File: src/rtl/truth_table_sweeper.sv
// Truth-table sweeper: drives all 16 input rows into a 4-input netlist and captures its 16-bit code.
// Optional macro STABILITY_CHECK_EN adds an early per-row sample and a sticky `unstable` flag.
module truth_table_sweeper #(
  parameter int          SETTLE_CYCLES = 4,
  parameter logic [15:0] EXPECTED_CODE = 16'h5B30
) (
  input  logic        clk,
  input  logic        rst,
  input  logic        start,
  input  logic        abort,
  input  logic        dut_out,
  output logic [3:0]  dut_in,
  output logic        busy,
  output logic        done,
  output logic [15:0] code,
  output logic        match
`ifdef STABILITY_CHECK_EN
  ,
  output logic        unstable
`endif
);

  typedef enum logic [1:0] {IDLE, SETTLE, DONE} state_t;

  localparam logic [7:0] LAST_CNT  = 8'(SETTLE_CYCLES - 1);
  localparam logic [7:0] EARLY_CNT = 8'(SETTLE_CYCLES - 2);

  state_t      state_q, state_d;
  logic [3:0]  row_q, row_d;
  logic [7:0]  cnt_q, cnt_d;
  logic [3:0]  dut_in_q, dut_in_d;
  logic [15:0] code_q, code_d;
  logic        match_q, match_d;
  logic        busy_q, busy_d;
  logic        done_q, done_d;
  logic        early_q, early_d;
  logic        unstable_q, unstable_d;
  logic        stab_en;

`ifdef STABILITY_CHECK_EN
  assign stab_en = 1'b1;
`else
  assign stab_en = 1'b0;
`endif

  always_ff @(posedge clk or posedge rst) begin
    if (rst) begin
      state_q    <= IDLE;
      row_q      <= '0;
      cnt_q      <= '0;
      dut_in_q   <= '0;
      code_q     <= '0;
      match_q    <= 1'b0;
      busy_q     <= 1'b0;
      done_q     <= 1'b0;
      early_q    <= 1'b0;
      unstable_q <= 1'b0;
    end else begin
      state_q    <= state_d;
      row_q      <= row_d;
      cnt_q      <= cnt_d;
      dut_in_q   <= dut_in_d;
      code_q     <= code_d;
      match_q    <= match_d;
      busy_q     <= busy_d;
      done_q     <= done_d;
      early_q    <= early_d;
      unstable_q <= unstable_d;
    end
  end

  // done is registered so that it rises together with the freshly computed match
  always_comb begin
    state_d    = state_q;
    row_d      = row_q;
    cnt_d      = cnt_q;
    dut_in_d   = dut_in_q;
    code_d     = code_q;
    match_d    = match_q;
    busy_d     = busy_q;
    done_d     = 1'b0;
    early_d    = early_q;
    unstable_d = unstable_q;
    case (state_q)
      IDLE: begin
        if (start && !abort) begin
          state_d    = SETTLE;
          row_d      = '0;
          cnt_d      = '0;
          dut_in_d   = '0;
          code_d     = '0;
          match_d    = 1'b0;
          busy_d     = 1'b1;
          unstable_d = 1'b0;
        end
      end
      SETTLE: begin
        if (abort) begin
          state_d  = IDLE;
          dut_in_d = '0;
          busy_d   = 1'b0;
        end else begin
          cnt_d = cnt_q + 8'd1;
          if (stab_en && SETTLE_CYCLES >= 2 && cnt_q == EARLY_CNT) begin
            early_d = dut_out;
          end
          if (cnt_q == LAST_CNT) begin
            code_d[4'd15 - row_q] = dut_out;
            if (stab_en && SETTLE_CYCLES >= 2 && dut_out != early_q) begin
              unstable_d = 1'b1;
            end
            if (row_q == 4'd15) begin
              state_d = DONE;
            end else begin
              row_d    = row_q + 4'd1;
              dut_in_d = row_q + 4'd1;
              cnt_d    = '0;
            end
          end
        end
      end
      DONE: begin
        match_d = (code_q == EXPECTED_CODE) && !unstable_q;
        done_d  = 1'b1;
        busy_d  = 1'b0;
        state_d = IDLE;
      end
      default: state_d = IDLE;
    endcase
  end

  assign dut_in = dut_in_q;
  assign busy   = busy_q;
  assign done   = done_q;
  assign code   = code_q;
  assign match  = match_q;
`ifdef STABILITY_CHECK_EN
  assign unstable = unstable_q;
`endif

endmodule

File: config.mk
export PLATFORM = asap7
export DESIGN_NAME = truth_table_sweeper
export DESIGN_NICKNAME = d
export VERILOG_FILES = /design/src/rtl/truth_table_sweeper.sv
export SDC_FILE = /design/constraint.sdc
export NUM_CORES = 1
export LEC_CHECK = 0
export BUFFER_PORTS_ARGS = -buffer_cell BUFx2_ASAP7_75t_R
export CAP_MARGIN = 15
export CORE_AREA = 1 1 9.9 10.1
export CORNER = BC
export CTS_CLUSTER_SIZE = 24
export DETAILED_ROUTE_END_ITERATION = 6
export DIE_AREA = 0 0 10.9 11.1
export PLACE_DENSITY = 0.69
export SYNTH_ARGS = -nofsm -noshare
export SYNTH_HDL_FRONTEND = slang
export SYNTH_SLANG_ARGS = --single-unit
File: constraint.sdc
# times in ps, capacitances in fF
create_clock -name clk -period 230 [get_ports clk]
set_input_delay 11.5 -clock clk [delete_from_list [all_inputs] [get_ports clk]]
set_output_delay 11.5 -clock clk [all_outputs]
set_load 1 [all_outputs]
* Word level (Yosys, flattened, before mapping)
Index checks and enable logic that the tools add are counted.
Operators by class: mux-type cells 30, eq/ne operators 13, add/sub/neg operators 3, $lt $le $gt $ge 2, reduce and logical (&&, ||, !) cells 14
Operator list (number):
- two-way mux 16 bit | 3
- two-way mux 8 bit | 4
- one-hot mux 16 bit (2 select lines) | 1
- two-way mux 4 bit | 5
- bitwise mux 16 bit | 1
- equality test 16 x 15 -> 1 bit, second input constant | 1
- one-hot mux 4 bit (2 select lines) | 2
- one-hot mux 8 bit (2 select lines) | 1
- != test 2 bit, second input constant | 5
- != test 3 bit, second input constant | 3
- AND reduction 3 bit | 3
- adder 8 x 1 -> 8 bit, second input constant | 1
- equality test 8 x 2 -> 1 bit, second input constant | 1
- two-way mux 2 bit | 4
- AND reduction 4 bit | 2
- < comparator 4 x 5 -> 1 bit, second input constant | 1
- two-way mux 1 bit | 5
- AND reduction 5 bit | 1
- adder 4 x 1 -> 4 bit, second input constant | 1
- demux 1 bit (select 4 bit) | 1
- equality test 4 bit, second input constant | 1
- >= comparator 4 x 1 -> 1 bit, second input constant | 1
- one-hot mux 2 bit (2 select lines) | 1
- nonzero test 2 bit | 2
- 10 further kinds | 11
Word-level totals: output and inout port bits 23, register bits after elaboration 37

* Depth between registers and ports, before layout
Gate-level depths: netlist of run 1.
depth after elaboration 9, gate-level depth with buffers 7

* Least setup slack after synthesis of run 1
No wires, ideal clock.
path type reg2reg, start point register state_q[0], end point register code_q[1], in the netlist code[1], cell stages (with the launch flop) 7, library setup time 15.2 ps, data arrival time 175.5 ps, buffers on the path 1, path slack 39.3 ps, required time 214.8 ps, cells stage by stage DFFASRHQNx1 > INVx2 > OA211x2 > BUFx2 > AND4x2 > NAND2x2 > OAI21x1
On the way: cells in the longest elaborated chain, start to end 3, elaborated cells between the ends (all ways) 8, classes of those cells eq/ne (4); mux (1); reduce/logical (3)
Ends and longest elaborated chain:
- start: declaration | RTL line 28 | state_t state_q, state_d;
- start signal: assignment | RTL line 59 | state_q <= state_d;
- equality test 2 x 1 -> 1 bit or zero test 2 bit (tied branches) | RTL line 84 | case (state_q)
- != test 2 bit (no source line) or nonzero test 2 bit (tied branches)
- AND reduction 4 bit (no source line)
- end signal: assignment | RTL line 63 | code_q <= code_d;
- end: declaration | RTL line 32 | logic [15:0] code_q, code_d;
Several ways; a longest one is shown, not always the timed one. A chain may end at the register's enable or synchronous reset.

* Final worst setup path of run 1
start point register cnt_q[5], end point register code_q[1], in the netlist code[1]
On the way: cells in the longest elaborated chain, start to end 3
Ends and longest elaborated chain:
- start: declaration | RTL line 30 | logic [7:0] cnt_q, cnt_d;
- start signal: assignment | RTL line 61 | cnt_q <= cnt_d;
- equality test 8 x 2 -> 1 bit | RTL line 107 | if (cnt_q == LAST_CNT) begin
- != test 2 bit (no source line)
- AND reduction 4 bit (no source line)
No other way between the ends.

==> results of run 1 <==
final cells by class:
class,count,area share [%]
tie,37,4.431
multi-input combinational,138,38.64
inverter,34,4.112
tap,66,5.269
clock buffer,7,1.677
sequential,37,38.40
timing repair buffer,36,7.465
sequential cells by signal, indices dropped and copies added, names as in the netlist:
name and cells:
code 16, cnt_q 8, dut_in 4, row_q 4, state_q 2, busy 1, done 1, match 1
critical path, stage by stage (launching register included):
cell,delay (ps)
DFFASRHQNx1,54
AND4x1,28
AND4x2,36
AND4x2,42
NAND2x2,17
OAI21x1,12
layout by cell type (no fill, tap or decap), types with 2 or more instances in the layout:
cell,Yosys,routed
DFFASRHQNx1,37,37
TIEHIx1,1,37
AO21x1,36,36
BUFx2,3,35
INVx1,33,33
OAI21x1,24,24
AND2x2,11,11
NAND2x1,10,10
NOR2x1,8,8
AND3x1,7,7
BUFx3,1,7
OA21x2,6,6
NAND2x2,5,5
OR3x1,5,5
OA211x2,4,4
OR4x1,4,4
AND5x1,4,4
AND4x1,2,2
AND4x2,2,2
XOR2x2,2,2
metrics by stage:
stage	util [%]	total power, uW	cell area, um^2
finish	46.29	456.8	36.52
global route	46.29	474.2	36.52
CTS	46.29	457.7	36.52
detailed placement	45.33	328.6	35.76
global placement	45.33	327.5	35.76
floorplan	-	313.2	32.24
report_power, final:
group	internal, uW	switching [uW]
clock	54.4	77.6
combinational	59.8	89.2
sequential	161	14.9
kinds of logic (layout without fill, tap and decap cells):
group           count (synthesis)  in the layout  share of synthesized area (%)
compound gates                 75             75                          25.49
xor+xnor                        2              2                          1.046
buf+inv                        43             77                          8.084
flops                          37             37                          45.74
other cells                     1             37                         0.1427
simple gates                   61             61                          19.50
how the worst max path moves through the flow:
stage / startpoint / to / slack, ps / depth (start not counted)
finish: cnt_q[5]$_DFFE_PP0P_ / code[1]$_DFFE_PP0P_ / 27 / 5
global route: cnt_q[4]$_DFFE_PP0P_ / code[1]$_DFFE_PP0P_ / 22 / 5
CTS: cnt_q[5]$_DFFE_PP0P_ / code[1]$_DFFE_PP0P_ / 27 / 5
detailed placement: cnt_q[5]$_DFFE_PP0P_ / code[5]$_DFFE_PP0P_ / 31 / 5
global placement: cnt_q[5]$_DFFE_PP0P_ / code[1]$_DFFE_PP0P_ / 35 / 5
floorplan: state_q[0]$_DFFE_PP0P_ / code[1]$_DFFE_PP0P_ / 39 / 6
routing by layer:
| layer | global-route usage [%] | part of all wire, % | vias to the layer above |
|---|---|---|---|
| M4 | 1.610 | 8.9 | 21 |
| M3 | 12.94 | 50 | 146 |
| M1 | - | - | 840 |
| M2 | 13.90 | 38 | 1218 |
| M5 | 1.947 | 3.0 | 0 |
| M6 | 0 | 0 | 0 |
| M7 | 0 | 0 | - |
==> impl_results.md, run 1 <==
* Worst path required time at approximately 260 ps
* Synthesized area per cell at around 0.14 um^2
* IO buf count at 27
* Final Cycle Share at between 80 and 90%
* FMAX at ~4900 MHz
* Total GRT Usage at 6.262%
* Arr. time, crit path at approximately 230 ps
* Yosys reg bits at 37
* Final Wtd Congestion at 0.5219
* First-pass GRT wire length at between 900 and 1000 um
* Final #Nets at roughly 290
* CTS Buffer Depth at 2
* Sum of net half-perimeters after detailed placement at approximately 460 um
* FILL cells at ~430
* FF-to-FF path depth at 5
* Post CTS Setup Buffer Count at 0
* Worst hold endpoint: busy$_DFFE_PP0P_
* Fin Clk Skew at 3.917 ps
* Power per cell area at between 10000 and 15000 nW/um^2
* Most frequent cells after synthesis: DFFASRHQNx1, AO21x1, INVx1
* Post-CTS sizing at 0
* Dominant cell by count in the synthesized netlist: DFFASRHQNx1
* Skew-Pair Late Insertion Delay at between 30 and 40 ps
* Cell area after synthesis at roughly 30 um^2
* Hold Crit Start: start
* Routed length per instance at ~1.7 um
* Gate count of the mapped netlist at around 220
* Remaining DRCs at 0
* LEAKAGE at between 0.015 and 0.02 uW
* Area of the multi-input gates at about 14 um^2
* Place WS at 30.76 ps
* HP Class: input port to register
* Total wire length at 610 um
* Top cell type's share of synthesized area at 45.74%
* Post-route ant nets at 0
* I/O pin cnt at 28
* Final worst slack at around 27 ps
* Area growth from synthesis to layout at 19.11%
* Max VDD drop at 3.032 mV
* Worst-Margin Slew at between 80 and 90 ps
* Area leader, netlist: DFFASRHQNx1
* Std cell rows at 33
* Post-synthesis cell type count at 31
* Share of cells above drive strength 1 at a little over a quarter
* H-tree levels at 2
* Final Hold Fails at 0
* Synth area leaders: DFFASRHQNx1, AO21x1, OAI21x1
* TritonCTS clock tree: done
* Unrepaired setup endpoints after global routing: no
* Status: finished, final reports clean
* CTS Buf Count at 5
* Reg2reg start: cnt_q[5]$_DFFE_PP0P_
* Hold-fix buffers, CTS at 2
* Main synth FF type: DFFASRHQNx1
* M2 Wirelength at roughly 230 um
* Largest net degree at the start of global routing at 38
* Seq/Total Area, Yosys at approximately 46%
* Ys Warns at 1
* Die ar. at approximately 120 um^2
* Worst-path clk slew at 25 ps
* Total global routing overflow at 0
* Vias in the first global route at between 2000 and 2500
* Core box area at slightly below 80 um^2
* Antenna Cells at 0
* CP Capture Type: register
* CP Class: register to register
* Rel. slew slack at 74.67%
* Non-Filler Instances at 355
* Routed wl M3 at roughly 310 um
* Root Driver: BUFx2
* Hold slack final at ~7.4 ps
* First-pass DRT Iterations at 4
* Via count at 2225
* Max-slew violations at 0
* R2R Setup Slk at between 20 and 30 ps
* Clock sinks at 37
* Routed wl M4 at ~54 um
* Register Area at 14.03 um^2
* Initial core utilization at roughly two fifths
* Reg2Reg Capture Point: code[1]$_DFFE_PP0P_
* Critical Path Start Type: register
* Die X at roughly 11 um
* Iter 0 DRT Violations at 25
* Crit path max fanout at 7
* DR vias/cell at ~6.3
* Setup TNS at 0 ps
* # setup viols final at 0
* Crit path time final at ~200 ps
* Async SR Flop Fraction at between 90% and 100%
* Worst hold path depth at 4
* Max-cap viol count at 0
* DP Cell Count at ~350
* Die Ht at 11.10 um
Note: power is estimated with default switching activity, not from simulation.
==> run 2, diff against run 1 <==
CORE_AREA = 1 1 10.5 10.7   (was 1 1 9.9 10.1)
DIE_AREA = 0 0 11.5 11.7   (was 0 0 10.9 11.1)
PLACE_DENSITY = 0.64   (was 0.69)
SKIP_CTS_REPAIR_TIMING = 1   (was not set)
clock period = 210 ps   (was 230 ps; I/O delays follow)
==> run 2 against run 1 <==
Against the previous run:
- sequential cell count unchanged
- sequential power grew 7%
- power up 22%
- maximum frequency increased by 2.7%
- non-clock buffer count grew 4
- via count increased by 2.1%
- clock skew shrank 0.88 ps
- critical path depth is the same
- die area increased by 11%
- cell count grew 2.5%
- combinational power rose by 15%
- clock power is 46% higher
- highest routed layer unchanged
==> impl_results.md, run 2 (synthesized netlist as in run 1, its figures left out) <==
* Status: finished, final reports clean
* Final #Nets at 298 (+1.4%)
* Fin Clk Skew at 3.037 ps (-0.8803 ps)
* Die ar. at 134.6 um^2 (+11%)
* Total wire length at 618 um (+1.3%)
* Crit path time final at 197.8 ps (-5.420 ps)
* Setup TNS at 0 ps (unchanged)
* Share of cells above drive strength 1 at 27.89% (+1.2 points)
* Sum of net half-perimeters after detailed placement at 466.8 um (+2.5%)
* I/O pin cnt at 28 (unchanged)
* CTS Buffer Depth at 2 (unchanged)
* Largest net degree at the start of global routing at 38 (unchanged)
* Worst-Margin Slew at 88.61 ps (+7.548 ps)
* Final Hold Fails at 0 (unchanged)
* H-tree levels at 2 (unchanged)
* GR peak layer: M2
* Arr. time, crit path at 223 ps (-5 ps)
* First-pass DRT Iterations at 2 (-2)
* Initial core utilization at 34.34% (-4.5 points)
* FMAX at 5054 MHz (+2.7%)
* Family with the most delay on the worst path: simple AND/OR/NAND/NOR gates
* FILL cells at 483 (+13%)
* HP Class: input port to register
* Critical Path Start Type: register
* Global routing usage on M2 at 13.23% (-0.67 points)
* Root Driver: BUFx2
* R2R Setup Slk at 12 ps (-15 ps)
* Die X at 11.50 um (+5.5%)
* Slowest cell delay on critical path at 51 ps (-3 ps)
* Iter 0 DRT Violations at 38 (+52%)
* Max-slew violations at 0 (unchanged)
* Std cell rows at 35 (+6.1%)
* Die Ht at 11.70 um (+5.4%)
* IO buf count at 27 (unchanged)
* WP buf/inv at 0 (unchanged)
* Final Cycle Share at 94.21% (+5.8 points)
* Remaining DRCs at 0 (unchanged)
* Unrepaired setup endpoints after global routing: no
* Final Wtd Congestion at 0.5571 (+6.7%)
* LEAKAGE at 0.01772 uW (+4.8%)
* Total GRT Usage at 5.761% (-0.50 points)
* Worst hold path depth at 4 (unchanged)
* CP Capture Type: register
* Worst-path clk slew at 26 ps (about the same)
* Antenna Cells at 0 (unchanged)
* Power per cell area at 14890 nW/um^2 (+19%)
* CP Class: register to register
* Most frequent CP cell: AND4x2
* Rel. slew slack at 72.31% (-2.4 points)
* Worst path required time at 235 ps (-20 ps)
* Hold Crit Start: start
* Reg2Reg Capture Point: code[9]$_DFFE_PP0P_
* Most frequent cells in the layout: DFFASRHQNx1, TIEHIx1, AO21x1, BUFx2, INVx1
* Routed length per instance at 1.698 um (-1.2%)
* Max reg flops at 16 (unchanged)
* Total global routing overflow at 0 (unchanged)
* Max VDD drop at 3.851 mV (+27%)
* # setup viols final at 0 (unchanged)
* Critical-path cell list: AND4x1 -> AND4x2 -> AND4x2 -> NAND2x2 -> OAI21x1
* Core box area at 89.30 um^2 (+13%)
* TritonCTS clock tree: done
* Crit path max fanout at 7 (unchanged)
* Clock sinks at 37 (unchanged)
* Area growth from synthesis to layout at 21.59%
* Via count at 2272 (+2.1%)
* DR vias/cell at 6.242 (-0.41%)
* FF-to-FF path depth at 5 (unchanged)
* Worst hold endpoint: busy$_DFFE_PP0P_
* Vias in the first global route at 2044 (+0.39%)
* Max-cap viol count at 0 (unchanged)
* Worst path slowest cell: DFFASRHQNx1
* Grt M4 use at 1.558% (-0.052 points)
* Skew-Pair Late Insertion Delay at 39 ps (about the same)
* Reg2reg start: cnt_q[6]$_DFFE_PP0P_
* M3 usage at 11.75% (-1.2 points)
* Total power draw at 555.3 uW (+22%)
* CTS Buf Count at 5 (unchanged)
* Post-route ant nets at 0 (unchanged)
* First-pass GRT wire length at 994 um (+2.1%)
==> run 2: cell count changes in the layout (fill, tap and decap cells not counted), sizes merged <==
cell  delta
BUF      +5
==> run 2: worst max path at each step <==
stage / from / endpoint / depth (start not counted)
after floorplan: state_q[0]$_DFFE_PP0P_ / code[1]$_DFFE_PP0P_ / 6
after global placement: cnt_q[6]$_DFFE_PP0P_ / code[5]$_DFFE_PP0P_ / 5
after detailed placement: cnt_q[6]$_DFFE_PP0P_ / code[5]$_DFFE_PP0P_ / 5
after CTS: cnt_q[6]$_DFFE_PP0P_ / code[5]$_DFFE_PP0P_ / 5
after global routing: state_q[1]$_DFFE_PP0P_ / cnt_q[5]$_DFFE_PP0P_ / 5
final: cnt_q[6]$_DFFE_PP0P_ / code[9]$_DFFE_PP0P_ / 5
==> run 2: per-layer routing <==
metal,vias up,routed length [um]
M3,124,304
M1,849,-
M7,-,0
M6,0,0
M5,0,20
M4,19,53
M2,1280,240
==> run 2: stage by stage <==
| step | hold WS [ps] | worst slack (ps) | std cells | utilization, % | cell area, um^2 |
|---|---|---|---|---|---|
| after CTS | -3.448 | 12.55 | 362 | 41.58 | 37.14 |
| after floorplan | 24.49 | 19.30 | 255 | - | 32.24 |
| after global placement | 37.98 | 18.03 | 354 | 40.57 | 36.23 |
| after detailed placement | 38.29 | 16.15 | 354 | 40.57 | 36.23 |
| final | 5.366 | 12.16 | 364 | 41.75 | 37.28 |
| after global routing | 4.527 | 7.199 | 364 | 41.75 | 37.28 |
==> run 2: worst register-to-register path: cells and delay by family, from the launching register on <==
| kind | cells | stage delay [ps] |
|---|---|---|
| DFF | 1 | 51 |
| AOI/OAI and AO/OA | 1 | 12 |
| and+or+nand+nor | 4 | 122 |
==> run 2: cell type report <==
cell class              instances  area (um^2)  area share [%]
multi-input cells             138        14.11           37.86
tie cells                      37        1.618           4.341
inverters                      34        1.502           4.028
repair buffers                 40        3.076           8.252
well taps                      70        2.041           5.475
flip-flops and latches         37        14.03           37.62
clock buffers                   8       0.9040           2.425
==> run 2: where the power goes <==
part	internal (uW)	switching (uW)	total, uW
registers	176	13.1	189
clock network	102	91.0	193
logic	70.0	102	172
==> run 3, diff against run 2 <==
clock period = 220 ps   (was 210 ps; I/O delays follow)
==> run 3 against run 2 <==
Against the previous run:
- sequential share of layout area rose by 0.39 points
- critical path type unchanged
- clock skew grew 0.72 ps
- non-clock buffer count is 2 lower
- sequential cell count is the same
- critical endpoint is now code[1]$_DFFE_PP0P_
- wire length decreased by 0.32%
- worst setup slack improved by 5.9 ps
==> impl_results.md, run 3 (synthesized netlist as in run 1, its figures left out) <==
* Status: finished, final reports clean
* Die X at 11.50 um (unchanged)
* Area growth from synthesis to layout at 20.35%
* Reg2reg start: cnt_q[5]$_DFFE_PP0P_
* Share of cells above drive strength 1 at 27.40% (-0.49 points)
* Crit path max fanout at 7 (unchanged)
* Worst-path clk slew at 29 ps (+3 ps)
* HP Class: input port to asynchronous set/reset pin
* Final Cycle Share at 91.78% (-2.4 points)
* Worst-Margin Slew at 85.96 ps (-2.650 ps)
* Internal power at 287.6 uW (-18%)
* LEAKAGE at 0.01724 uW (-2.7%)
* Post-layout util at 41.32% (-0.42 points)
* Die Ht at 11.70 um (unchanged)
* Area of the multi-input gates at 14.11 um^2 (unchanged)
* First-pass DRT Iterations at 2 (unchanged)
* Unrepaired setup endpoints after global routing: no
* Fin Clk Skew at 3.752 ps (+0.7152 ps)
* IO buf count at 27 (unchanged)
* FF-to-FF path depth at 5 (unchanged)
* Switching power at 199.3 uW (-3.5%)
* Sum of net half-perimeters after detailed placement at 470 um (+0.69%)
* Core box area at 89.30 um^2 (unchanged)
* Critical Path Start Type: register
* Routed length per instance at 1.702 um (+0.23%)
* DR vias/cell at 6.091 (-2.4%)
* Via count at 2205 (-2.9%)
* Crit path time final at 201.9 ps (+4.074 ps)
* Sequential Power Share at 37.8% (+3.7 points)
* Max VDD drop at 3.051 mV (-21%)
* Worst path required time at 247 ps (+11 ps)
* CP Class: register to register
* Arr. time, crit path at 229 ps (+5 ps)
* Power per cell area at 13200 nW/um^2 (-11%)
* Most frequent cells in the layout: DFFASRHQNx1, TIEHIx1, AO21x1, BUFx2, INVx1
* Combinational power share at 32.0% (+0.9 points)
* First-pass GRT wire length at 1004 um (+1.0%)
* Max reg flops at 16 (unchanged)
* Std cell rows at 35 (unchanged)
* Antenna Cells at 0 (unchanged)
* FILL cells at 497 (+2.9%)
* Design area at 36.90 um^2 (-1.0%)
* I/O pin cnt at 28 (unchanged)
* Sw Share at 40.94% (+3.7 points)
* H-tree levels at 2 (unchanged)
* Setup TNS at 0 ps (unchanged)
* Initial core utilization at 34.34% (unchanged)
* Final Wtd Congestion at 0.5482 (-1.6%)
* Total wire length at 616 um (-0.32%)
* Root Driver: BUFx2
* Die ar. at 134.6 um^2 (unchanged)
* R2R Setup Slk at 18 ps (+6 ps)
* CTS Buffer Depth at 2 (unchanged)
* Rel. slew slack at 73.14% (+0.83 points)
* Final #Nets at 296 (-0.67%)
* Clock Power Share at 30.1% (-4.7 points)
* Reg2Reg Capture Point: code[1]$_DFFE_PP0P_
* # setup viols final at 0 (unchanged)
* TritonCTS clock tree: done
* Post-route ant nets at 0 (unchanged)
* Remaining DRCs at 0 (unchanged)
* Largest net degree at the start of global routing at 38 (unchanged)
* Iter 0 DRT Violations at 53 (+39%)
* Register Area at 14.03 um^2 (unchanged)
* Max-slew violations at 0 (unchanged)
* Total global routing overflow at 0 (unchanged)
* Clock sinks at 37 (unchanged)
* Max-cap viol count at 0 (unchanged)
* CP Capture Type: register
* Total GRT Usage at 5.815% (+0.054 points)
* Placed Area at 36.06 um^2 (-0.48%)
* FMAX at 4953 MHz (-2.0%)
* CTS Buf Count at 5 (unchanged)
* Skew-Pair Late Insertion Delay at 40 ps (about the same)
* Vias in the first global route at 2045 (+0.049%)
* Final Hold Fails at 0 (unchanged)
run 3: layer usage:
layer  routed length (um)  vias to the layer above  GRT usage [%]
M6                      0                        0              0
M1                      -                      845              -
M5                     20                        0          1.703
M7                      0                        -              0
M4                     50                       19          1.587
M3                    305                      121          12.14
M2                    239                     1220          12.90
run 3: layout make-up:
class / instances / area share (%)
clock buffer: 6 / 1.462
timing repair buffer: 38 / 7.863
clock inverter: 2 / 0.4346
multi-input combinational: 138 / 38.25
sequential: 37 / 38.01
tap: 70 / 5.531
inverter: 34 / 4.070
tie: 37 / 4.386
run 3: how the worst max path moves through the flow:
stage,startpoint,to,slack (ps),cells after the start
floorplan,state_q[0]$_DFFE_PP0P_,code[1]$_DFFE_PP0P_,29,6
global placement,cnt_q[4]$_DFFE_PP0P_,code[5]$_DFFE_PP0P_,24,5
detailed placement,cnt_q[5]$_DFFE_PP0P_,code[1]$_DFFE_PP0P_,22,5
CTS,cnt_q[5]$_DFFE_PP0P_,code[5]$_DFFE_PP0P_,19,5
global route,cnt_q[4]$_DFFE_PP0P_,code[1]$_DFFE_PP0P_,12,5
finish,cnt_q[5]$_DFFE_PP0P_,code[1]$_DFFE_PP0P_,18,5
run 3: per-stage QoR:
| stage | worst slack, ps | total power, uW | hold WS (ps) | std cells |
|---|---|---|---|---|
| 2_1_floorplan | 29.30 | 327.5 | 24.99 | 255 |
| 3_3_place_gp | 24.49 | 343.0 | 38.07 | 352 |
| 3_5_place_dp | 21.70 | 344.1 | 38.45 | 352 |
| 4_1_cts | 18.57 | 491.0 | -4.952 | 360 |
| 5_1_grt | 11.61 | 508.5 | 4.684 | 362 |
| 6_report | 18.08 | 487.0 | 5.276 | 362 |
run 3: power by group through the flow:
stage               sequential, uW  combinational (uW)  clock, uW
floorplan                      187                 140          0
global placement               189                 154          0
detailed placement             189                 155          0
CTS                            184                 155        152
global route                   185                 164        159
finish                         184                 156        147
run 3: critical path, cell delays in order, from the launching register on:
cell	delay, ps
DFFASRHQNx1	55
AND4x1	28
AND4x2	36
AND4x2	42
NAND2x2	16
OAI21x1	12
